[src/rtl/octal_entry.sv]
// Octal operand entry for the RPN ALU: debounced push-buttons assemble an 8-bit
// value three bits at a time and offer it to the stack via VALID/ACK.
module octal_entry #(
  parameter int DEB_CYCLES = 4
) (
  input  logic       CLK,
  input  logic       RST_N,
  input  logic [2:0] DIGIT_SW,
  input  logic       KEY_DIGIT,
  input  logic       KEY_CLEAR,
  input  logic       KEY_ENTER,
  input  logic       ACK,
  output logic [7:0] OPERAND,
  output logic [1:0] DIGIT_CNT,
  output logic       VALID,
  output logic       OVF
);

  localparam int CW = (DEB_CYCLES > 1) ? $clog2(DEB_CYCLES) : 1;
  localparam logic [CW-1:0] CNT_LAST = CW'(DEB_CYCLES - 1);

  localparam logic ENTRY = 1'b0;
  localparam logic HOLD  = 1'b1;

  // Key lanes: bit 0 = DIGIT, bit 1 = CLEAR, bit 2 = ENTER.
  logic [2:0]    key_raw;
  logic [2:0]    key_s1;
  logic [2:0]    key_s2;
  logic [2:0]    deb;
  logic [2:0]    deb_d;
  logic [2:0]    evt;
  logic [CW-1:0] cnt [3];
  logic [2:0]    sw_s1;
  logic [2:0]    sw_s2;
  logic          state;

  assign key_raw = {KEY_ENTER, KEY_CLEAR, KEY_DIGIT};

  always_ff @(posedge CLK) begin
    if (!RST_N) begin
      key_s1 <= '1;
      key_s2 <= '1;
      deb    <= '1;
      deb_d  <= '1;
      evt    <= '0;
      sw_s1  <= '0;
      sw_s2  <= '0;
      for (int unsigned i = 0; i < 3; i++) cnt[i] <= '0;
    end else begin
      key_s1 <= key_raw;
      key_s2 <= key_s1;
      sw_s1  <= DIGIT_SW;
      sw_s2  <= sw_s1;
      deb_d  <= deb;
      // Registered falling edge of the debounced level; lands one edge after the flip.
      evt    <= deb_d & ~deb;
      for (int unsigned i = 0; i < 3; i++) begin
        if (key_s2[i] == deb[i]) begin
          cnt[i] <= '0;
        end else if (cnt[i] == CNT_LAST) begin
          deb[i] <= key_s2[i];
          cnt[i] <= '0;
        end else begin
          cnt[i] <= cnt[i] + CW'(1);
        end
      end
    end
  end

  always_ff @(posedge CLK) begin
    if (!RST_N) begin
      state     <= ENTRY;
      OPERAND   <= '0;
      DIGIT_CNT <= '0;
      OVF       <= 1'b0;
    end else begin
      case (state)
        ENTRY: begin
          if (evt[1]) begin
            OPERAND   <= '0;
            DIGIT_CNT <= '0;
            OVF       <= 1'b0;
          end else if (evt[2]) begin
            if (DIGIT_CNT != 2'd0) state <= HOLD;
          end else if (evt[0]) begin
            if (DIGIT_CNT != 2'd3 && OPERAND[7:5] == 3'd0) begin
              OPERAND   <= {OPERAND[4:0], sw_s2};
              DIGIT_CNT <= DIGIT_CNT + 2'd1;
            end else begin
              OVF <= 1'b1;
            end
          end
        end
        HOLD: begin
          if (evt[1] || ACK) begin
            state     <= ENTRY;
            OPERAND   <= '0;
            DIGIT_CNT <= '0;
            OVF       <= 1'b0;
          end
        end
        default: state <= ENTRY;
      endcase
    end
  end

  assign VALID = state;

endmodule

[config.mk]
export PLATFORM = ihp-sg13g2
export DESIGN_NAME = octal_entry
export DESIGN_NICKNAME = d
export VERILOG_FILES = /design/src/rtl/octal_entry.sv
export SDC_FILE = /design/constraint.sdc
export NUM_CORES = 1
export LEC_CHECK = 0
export BUFFER_PORTS_ARGS = -buffer_cell sg13g2_buf_2
export CELL_PAD_IN_SITES_DETAIL_PLACEMENT = 2
export CELL_PAD_IN_SITES_GLOBAL_PLACEMENT = 2
export CORE_MARGIN = 25
export CORE_UTILIZATION = 36
export CTS_CLUSTER_SIZE = 5
export DETAILED_ROUTE_END_ITERATION = 10
export MAX_ROUTING_LAYER = Metal4
export PLACE_DENSITY_LB_ADDON = 0.25
export SLEW_MARGIN = 20
export SYNTH_ARGS = -nofsm -noshare
export SYNTH_HDL_FRONTEND = slang
export SYNTH_SLANG_ARGS = --single-unit
[constraint.sdc]
create_clock -name CLK -period 1.15 [get_ports CLK]
set_clock_uncertainty 0.2 [all_clocks]
set_input_delay 0.115 -clock CLK [delete_from_list [all_inputs] [get_ports CLK]]
set_output_delay 0.115 -clock CLK [all_outputs]
set_load 0.005 [all_outputs]
==> flow_summary.yaml, run 1 <==
logic_synthesis:
  synth_area_per_cell_um2: 20.10
  ys_types: 21
  ys_top_cells_by_area: "dfrbpq_1 66%, nand2_1 4.5%, o21ai_1 3.7%"
  ys_seq_elements: 39
  yosys_warnings: 1
  yosysTopAreaCellShare_pct: 65.57
  syn_area_um2: 2914
  synth_top_cell_by_area: "dfrbpq_1"
  ys_seq_area_share_pct: 65.57
  postSynthCellCount: 145
clock_tree:
  path_clk_slew_ns: 0.04
  clock-root-buffer: "buf_4"
  cts_tree: "built"
  h-tree-depth: 3
  cts_buffers: 9
  cts_sinks: 39
  clock_latency_ns: 0.22
  postCtsHoldBufs: 8
  clk_path_buf_depth: 2
final_layout:
  diodes: 0
  final_area_um2: 3770
  multi_input_area_um2: 899.9
  fillerInstances: 512
  fin_cells: 239
  drive_gt1_share_pct: 17.57
  area_growth_syn_to_layout_pct: 29.39
  finalNetCount: 249
  final_cell_mix: "39 x dfrbpq_1, 39 x tiehi, 25 x buf_2"
  seq_area_um2: 1911
drt:
  antenna_left: 0
  vias_per_cell: 4.987
  firstDrtPassIters: 4
  drc: 0
  wl_per_cell_um: 21.57
  initialDrtViolationCount: 40
  wl_um: 5155
  via_count: 1192
grt:
  antenna_found_initial: 0
  grt_pass1_wl_um: 8524
  track_usage_pct: 5.546
  first_global_vias: 1359
  grt_max_degree: 9
  grt_overflow: 0
critical_path:
  slowest_delay_ns: 0.18
  cp.required_ns: 1.06
  cp-start-kind: "flop"
  critical_path.slowest_cell: "dfrbpq_1"
  ff2ff_setup_slack_ns: 0.0005
  r2r_start: "OPERAND[7]$_SDFFE_PN0P_"
  crit_type: "flop to flop"
  r2r_cells: 6
  worst-path-buf-inv: 2
  cp_top_family: "simple AND/OR/NAND/NOR gates"
  crit_arrival_ns: 1.06
  end_kind: "flop"
  r2r_end: "DIGIT_CNT[1]$_SDFFE_PN0P_"
  crit_path_cell_trace: "or3_1, buf_1, buf_2, or3_2, nor3_2, a21o_1"
  critical_path.max_fanout: 2
  cp.depth: 6
power_and_ir_drop:
  pwr-share-clk_pct: 23.4
  vdd_drop_max_uv: 3503
  power_frac_seq_pct: 73.5
  combPwrFrac_pct: 3.1
  power_w: 0.002463
  p_leak_nw: 259.2
  p_switching_w: 0.0003324
  p_per_area_nw_per_um2: 653.4
  swShare_pct: 13.49
  p_int_w: 0.002131
floorplanning:
  n_tap_cell: 0
  die_x_um: 140.0
  io_pins: 21
  die_h_um: 140.0
  die-area_um2: 19590
  fp.coreArea_um2: 7762
  initial_utilization_pct: 37.54
  row_count: 23
placement:
  gp_congestion: 0.6403
  portBuffers: 20
  dp.cells: 217
  dp_hpwl_um: 4058
  place_area_um2: 3449
sta:
  period_needed_ns: 1.149
  max_freq_mhz: 870.0
  slew_headroom_pct: 92.87
  hold_violations: 0
  slew_viol_final: 0
  hold_ws_ns: 0.003641
  rsz0062_at_grt: "true"
  setup_viol: 0
  finalCritPeriodShare_pct: 99.96
  worstMarginPinSlew_ns: 0.1787
  drv_fanout: 0
run_status:
  status: "complete, no violations"
hold_path:
  worstHoldStart: "RST_N"
  hold_path_end: "VALID$_SDFF_PN0_"
  hold_class: "input port to flop"
  whs_path_depth: 3
job:
  maxCapViolations: 0
through the flow:
stage	worst slack [ns]	util (%)	setup TNS, ns
after CTS	-0.01526	48.34	-0.03230
after global routing	-0.05211	48.57	-0.2073
final	0.0005135	48.57	0
after global placement	0.02357	44.34	0
after floorplan	0.003063	-	0
after detailed placement	-0.04552	44.44	-0.2078
timing repair:
action | CTS | global route
pin swaps | 6 | 6
setup buffers | 3 | 1
endpoints found under the hold margin | 12 | 1
endpoints found under the setup margin | 9 | 10
resized for setup | 3 | 3
power by group through the flow:
stage          Combinational (W)  Sequential, W  Clock (W)
2_1_floorplan          0.0000403        0.00183          0
3_3_place_gp           0.0000535        0.00183          0
3_5_place_dp           0.0000565        0.00183          0
4_1_cts                0.0000737        0.00181   0.000607
5_1_grt                0.0000862        0.00181   0.000657
6_report               0.0000759        0.00181   0.000577
worst min-delay path, stage by stage:
cell and delay [ns]:
buf_2 0.08, nor2b_1 0.12, and2_1 0.08
layout make-up:
| class | instances | share of cell area [%] |
|---|---|---|
| Clock inverter | 1 | 0.1444 |
| Clock buffer | 9 | 3.465 |
| Tie cell | 39 | 7.507 |
| Inverter | 4 | 0.5775 |
| Sequential cell | 39 | 50.67 |
| Multi-Input combinational cell | 95 | 23.87 |
| Timing Repair Buffer | 52 | 13.76 |
state kept, by name, indices dropped and copies added (netlist names):
name       flops
sw_s2          3
deb            3
sw_s1          3
key_s2         3
key_s1         3
cnt            6
VALID          1
OVF            1
OPERAND        8
DIGIT_CNT      2
evt            3
deb_d          3
per-layer routing:
metal | routed length [um] | vias up | GRT usage (%)
Metal1 | - | 666 | -
Metal2 | 3050 | 515 | 10.66
Metal3 | 2038 | 11 | 5.820
Metal4 | 66 | 0 | 0.07092
Metal5 | 0 | - | -
synthesized netlist by cell type (all sizes together):
master  count
or3         2
xor2        3
nand3       9
and2        9
nor4        1
nor2       13
xnor2       3
nor3        3
dfrbpq     39
a21o        1
tiehi       1
nor2b       1
inv         4
o21ai      12
nand4       9
buf         6
nand2      18
nand2b     11
logic make-up (layout without fill, tap and decap cells):
group,after synthesis,in the layout,synth area share (%)
compound gates,13,13,4.172
xor+xnor,6,6,2.989
buf+inv,10,66,3.985
flops,39,39,65.57
other cells,1,39,0.2491
simple gates,76,76,23.04
worst max path at each step:
| stage | start | endpoint |
|---|---|---|
| global placement | OPERAND[7]$_SDFFE_PN0P_ | OPERAND[2]$_SDFFE_PN0P_ |
| CTS | OPERAND[6]$_SDFFE_PN0P_ | OPERAND[2]$_SDFFE_PN0P_ |
| detailed placement | OPERAND[7]$_SDFFE_PN0P_ | OPERAND[2]$_SDFFE_PN0P_ |
| floorplan | OPERAND[7]$_SDFFE_PN0P_ | OPERAND[3]$_SDFFE_PN0P_ |
| finish | OPERAND[7]$_SDFFE_PN0P_ | DIGIT_CNT[1]$_SDFFE_PN0P_ |
| global route | OPERAND[7]$_SDFFE_PN0P_ | DIGIT_CNT[1]$_SDFFE_PN0P_ |
(Power assumes the default switching activity.)
==> run 2: changes to the inputs <==
--- a/config.mk
+++ b/config.mk
@@ -6,10 +6,10 @@
 export NUM_CORES = 1
 export LEC_CHECK = 0
 export BUFFER_PORTS_ARGS = -buffer_cell sg13g2_buf_2
-export CELL_PAD_IN_SITES_DETAIL_PLACEMENT = 2
+export CELL_PAD_IN_SITES_DETAIL_PLACEMENT = 1
 export CELL_PAD_IN_SITES_GLOBAL_PLACEMENT = 2
 export CORE_MARGIN = 25
-export CORE_UTILIZATION = 36
+export CORE_UTILIZATION = 39
 export CTS_CLUSTER_SIZE = 5
 export DETAILED_ROUTE_END_ITERATION = 10
 export MAX_ROUTING_LAYER = Metal4
==> constraint.sdc (replaced) <==
create_clock -name CLK -period 1.3 [get_ports CLK]
set_clock_uncertainty 0.2 [all_clocks]
set_input_delay 0.13 -clock CLK [delete_from_list [all_inputs] [get_ports CLK]]
set_output_delay 0.13 -clock CLK [all_outputs]
set_load 0.02 [all_outputs]
==> flow_summary.yaml, run 2 (same netlist as run 1, synthesis figures left out) <==
power_and_ir_drop:
  p_leak_nw: 215.0
  vdd_drop_max_uv: 4015
  p_per_area_nw_per_um2: 599.0
  power_w: 0.002179
drt:
  via_count: 1097
  firstDrtPassIters: 4
  vias_per_cell: 4.833
  wl_um: 4670
  drc: 0
  initialDrtViolationCount: 61
  route.metal3.wl_um: 1806
  wl_metal2_um: 2838
  antenna_left: 0
  wl_metal4_um: 25
  wl_per_cell_um: 20.57
clock_tree:
  path_clk_slew_ns: 0.04
  cts_sinks: 39
  clk_path_buf_depth: 2
  clock_latency_ns: 0.22
  cts_tree: "built"
  cts_buffers: 9
  h-tree-depth: 3
  clock-root-buffer: "buf_4"
final_layout:
  diodes: 0
  largest_reg_flops: 8
  fillerInstances: 487
  seq_area_um2: 1911
  largest_registers: "OPERAND (8), cnt (6)"
  largest_register: "OPERAND"
  final_area_um2: 3638
  finalNetCount: 237
  final_cell_mix: "39 x dfrbpq_1, 39 x tiehi, 20 x buf_2"
  area_growth_syn_to_layout_pct: 24.84
  multi_input_area_um2: 880.0
  drive_gt1_share_pct: 14.10
floorplanning:
  die_h_um: 136.4
  n_tap_cell: 0
  io_pins: 21
  fp.coreArea_um2: 7145
  die-area_um2: 18620
  initial_utilization_pct: 40.78
  row_count: 22
  die_x_um: 136.4
sta:
  setup_slack_ns: 0.06755
  period_needed_ns: 1.232
  max_freq_mhz: 811.4
  slew_headroom_pct: 91.28
  hold_violations: 0
  drv_fanout: 0
  slew_viol_final: 0
  finalCritPeriodShare_pct: 94.80
  worstMarginPinSlew_ns: 0.2187
  setup_viol: 0
hold_path:
  hold_class: "flop to flop"
grt:
  first_global_vias: 1189
  track_usage_pct: 5.186
  grt_pass1_wl_um: 7380
  antenna_found_initial: 0
  grt_max_degree: 9
  grt_overflow: 0
run_status:
  status: "complete, no violations"
critical_path:
  end_kind: "flop"
  critical_path.max_fanout: 4
  crit_arrival_ns: 1.12
  cp.required_ns: 1.19
  cp-start-kind: "flop"
  crit_type: "flop to flop"
job:
  maxCapViolations: 0
placement:
  place_area_um2: 3357
  gp_congestion: 0.5892
  pre_cts_slack_ns: 0.003208
  portBuffers: 20
  dp_hpwl_um: 3542
-- run 2: cell count changes in the layout (fill, tap and decap cells not counted), sizes merged --
| cell | before | now |
|---|---|---|
| buf | 53 | 41 |
-- run 2: routing by layer --
metal	vias to the layer above	part of all wire, %	global-route usage (%)
Metal5	-	0	-
Metal4	0	0.54	0
Metal3	6	39	5.247
Metal2	453	61	10.29
Metal1	638	-	-
-- run 2: area by class of cell --
cell class	count	share of cell area (%)
tie cells	39	7.781
clock inverters	1	0.1496
multi-input cells	95	24.19
flip-flops and latches	39	52.52
inverters	4	0.5985
repair buffers	40	11.17
clock buffers	9	3.591
-- run 2: worst paths after layout --
kind,from,to,slack [ns],cells after the start
max,OPERAND[5]$_SDFFE_PN0P_,OPERAND[4]$_SDFFE_PN0P_,0.07,5
min,deb_d[0]$_SDFF_PN1_,evt[0]$_SDFF_PN0_,0.06,2
max reg2reg,OPERAND[5]$_SDFFE_PN0P_,OPERAND[4]$_SDFFE_PN0P_,0.07,5
min reg2reg,deb_d[0]$_SDFF_PN1_,evt[0]$_SDFF_PN0_,0.06,2
-- run 2: power breakdown --
group	internal (W)	switching, W	total, W
clock	0.000256	0.000257	0.000513
combinational	0.0000316	0.0000325	0.0000642
sequential	0.00160	0.00000509	0.00160
total	0.00188	0.000295	0.00218
-- run 2: worst max-delay path, stage by stage, from the launching register on --
cell and delay [ns]:
dfrbpq_1 0.21, or3_1 0.18, nor4_2 0.19, buf_1 0.12, nand4_1 0.14, o21ai_1 0.06
-- run 2: metrics by stage --
step           setup TNS, ns  instances  utilization, %  hold slack, ns
6_report                   0        227           50.91         0.05758
5_1_grt             -0.02267        227           50.91         0.07934
4_1_cts                    0        226           50.74         0.06331
3_5_place_dp               0        208           46.98         0.05183
3_3_place_gp               0        208           46.98         0.04709
2_1_floorplan              0        183               -         0.02128
-- run 2: timing repair --
action	CTS	global route
pin swaps	0	1
endpoints found under the setup margin	3	3
hold buffers	8	0
setup buffers	0	1
hold endpoints to repair	8	0
gates cloned	0	0
resized for setup	1	1
==> run 3: changes to the inputs <==
--- a/config.mk
+++ b/config.mk
@@ -5,11 +5,12 @@
 export SDC_FILE = /design/constraint.sdc
 export NUM_CORES = 1
 export LEC_CHECK = 0
+export ABC_AREA = 1
 export BUFFER_PORTS_ARGS = -buffer_cell sg13g2_buf_2
 export CELL_PAD_IN_SITES_DETAIL_PLACEMENT = 1
 export CELL_PAD_IN_SITES_GLOBAL_PLACEMENT = 2
 export CORE_MARGIN = 25
-export CORE_UTILIZATION = 39
+export CORE_UTILIZATION = 38
 export CTS_CLUSTER_SIZE = 5
 export DETAILED_ROUTE_END_ITERATION = 10
 export MAX_ROUTING_LAYER = Metal4
==> flow_summary.yaml, run 3 <==
run_status:
  status: "complete, no violations"
hold_path:
  worstHoldStart: "deb_d[0]$_SDFF_PN1_"
  hold_class: "flop to flop"
floorplanning:
  io_pins: 21
  die_h_um: 138.1
  fp.coreArea_um2: 7265
  initial_utilization_pct: 40.63
  n_tap_cell: 0
  die_x_um: 138.1
  row_count: 22
  die-area_um2: 19080
grt:
  grt_overflow: 0
  antenna_found_initial: 0
  track_usage_pct: 4.987
  first_global_vias: 1253
  grt_pass1_wl_um: 7689
  grt_max_degree: 9
logic_synthesis:
  ys_seq_area_share_pct: 64.72
  synth_ff_type: "dfrbpq_1"
  postSynthCellCount: 164
  synth_area_per_cell_um2: 18.00
  yosysTopAreaCellShare_pct: 64.72
  ys_types: 17
  ys_top_cells_by_count: "39 x dfrbpq_1, 21 x nand2_1, 18 x inv_1"
  yosys_warnings: 1
  ys_top_cells_by_area: "dfrbpq_1 65%, nand2_1 5.2%, a21oi_1 4.6%"
  synth.most_common_cell: "dfrbpq_1"
  ys_seq_elements: 39
  syn_area_um2: 2952
  synth_top_cell_by_area: "dfrbpq_1"
critical_path:
  crit_path_cell_trace: "dlygate4sd3_1, buf_2, nor3_1, nor2_2, nand2_2, nand2_1, a21oi_1"
  r2r_start: "VALID$_SDFF_PN0_"
  crit_type: "input port to flop"
  cp.required_ns: 1.20
  critical_path.max_fanout: 7
  critical_path.slowest_cell: "dlygate4sd3_1"
  worst-path-buf-inv: 2
  slowest_delay_ns: 0.36
  cp-startpoint: "ACK"
  crit_arrival_ns: 1.10
  cp_top_family: "simple AND/OR/NAND/NOR gates"
  end_kind: "flop"
  cp-start-kind: "input port"
final_layout:
  finalNetCount: 252
  diodes: 0
  multi_input_area_um2: 883.6
  largest_registers: "OPERAND (8), cnt (6)"
  largest_register: "OPERAND"
  area_growth_syn_to_layout_pct: 24.71
  fillerInstances: 491
  largest_reg_flops: 8
  drive_gt1_share_pct: 15.70
  final_cell_mix: "39 x dfrbpq_1, 39 x tiehi, 21 x nand2_1"
  seq_area_um2: 1911
clock_tree:
  path_clk_slew_ns: 0.04
  h-tree-depth: 3
  cts_buffers: 9
  cts_tree: "built"
  cts_sinks: 39
  clock-root-buffer: "buf_4"
  cts_setup_buffers: 0
  clock_latency_ns: 0.22
  clk_path_buf_depth: 2
sta:
  rsz0062_at_grt: "false"
  slew_viol_final: 0
  period_needed_ns: 1.206
  worstMarginPinSlew_ns: 0.1860
  slew_headroom_pct: 92.58
  setup_slack_ns: 0.09385
  drv_fanout: 0
  finalSetupTns_ns: 0
  setup_viol: 0
  finalCritPeriodShare_pct: 92.78
  max_freq_mhz: 829.1
  hold_violations: 0
placement:
  gp_congestion: 0.5768
  dp_hpwl_um: 3641
  portBuffers: 20
  pre_cts_slack_ns: 0.1107
drt:
  wl_per_cell_um: 19.45
  top_layer: "Metal4"
  vias_per_cell: 4.686
  route.metal3.wl_um: 1890
  firstDrtPassIters: 3
  antenna_left: 0
  wl_metal2_um: 2786
  via_count: 1134
  initialDrtViolationCount: 57
  wl_um: 4708
  drc: 0
  wl_metal4_um: 31
power_and_ir_drop:
  p_per_area_nw_per_um2: 591.6
  p_leak_nw: 218.5
  vdd_drop_max_uv: 4792
job:
  maxCapViolations: 0
run 3: changes by cell type in the layout (fill, tap and decap cells not counted), moves of 4 or more:
cell / delta
o21ai_1: -8
nand4_1: -9
a21oi_1: +15
inv_1: +14
buf_1: -5
nand2_2: +5
nand3_1: +4
and2_1: -9
nor2b_1: +10
run 3: routing by layer:
metal   up-vias  track usage, %
Metal5        -               -
Metal4        0               0
Metal3        4           5.207
Metal2      466           9.691
Metal1      664               -
run 3: through the flow:
step                      area (um2)  hold slack (ns)  utilization (%)  total power, W  instances
after floorplan                 3228          0.01313                -        0.001650        202
after global placement          3409          0.04433            46.93        0.001663        224
after detailed placement        3409          0.05053            46.93        0.001666        224
after CTS                       3676          0.06114            50.60        0.002199        242
after global routing            3681          0.07424            50.67        0.002256        242
final                           3681          0.05930            50.67        0.002178        242
run 3: layout make-up:
class / count / area share, %
inverter: 18 / 2.661
multi-input combinational: 101 / 24.00
clock buffer: 9 / 3.549
timing repair buffer: 35 / 10.05
tie: 39 / 7.689
clock inverter: 1 / 0.1479
sequential: 39 / 51.90
run 3: power breakdown:
| group | internal (W) | switching (W) |
|---|---|---|
| Sequential | 0.00160 | 0.00000433 |
| Clock | 0.000256 | 0.000259 |
| Combinational | 0.0000298 | 0.0000324 |
run 3: timing repair:
action | CTS | global route
hold buffers | 8 | 0
gates resized for setup | 0 | 1
setup endpoints to repair | 0 | 2
hold endpoints to repair | 11 | 0
run 3: kinds of logic after synthesis:
group | count (synthesis) | synth area share [%]
AO/OA/AOI/OAI | 19 | 5.839
XOR/XNOR | 3 | 1.475
other | 1 | 0.2459
flip-flops | 39 | 64.72
AND/OR/NAND/NOR | 79 | 22.62
buffers and inverters | 23 | 5.101
run 3: worst paths after layout:
kind,slack (ns),depth (start not counted),end
hold reg to reg,0.06,1,evt[0]$_SDFF_PN0_
setup / recovery,0.09,7,OPERAND[3]$_SDFFE_PN0P_
hold / removal,0.06,1,evt[0]$_SDFF_PN0_
setup reg to reg,0.12,7,OPERAND[0]$_SDFFE_PN0P_
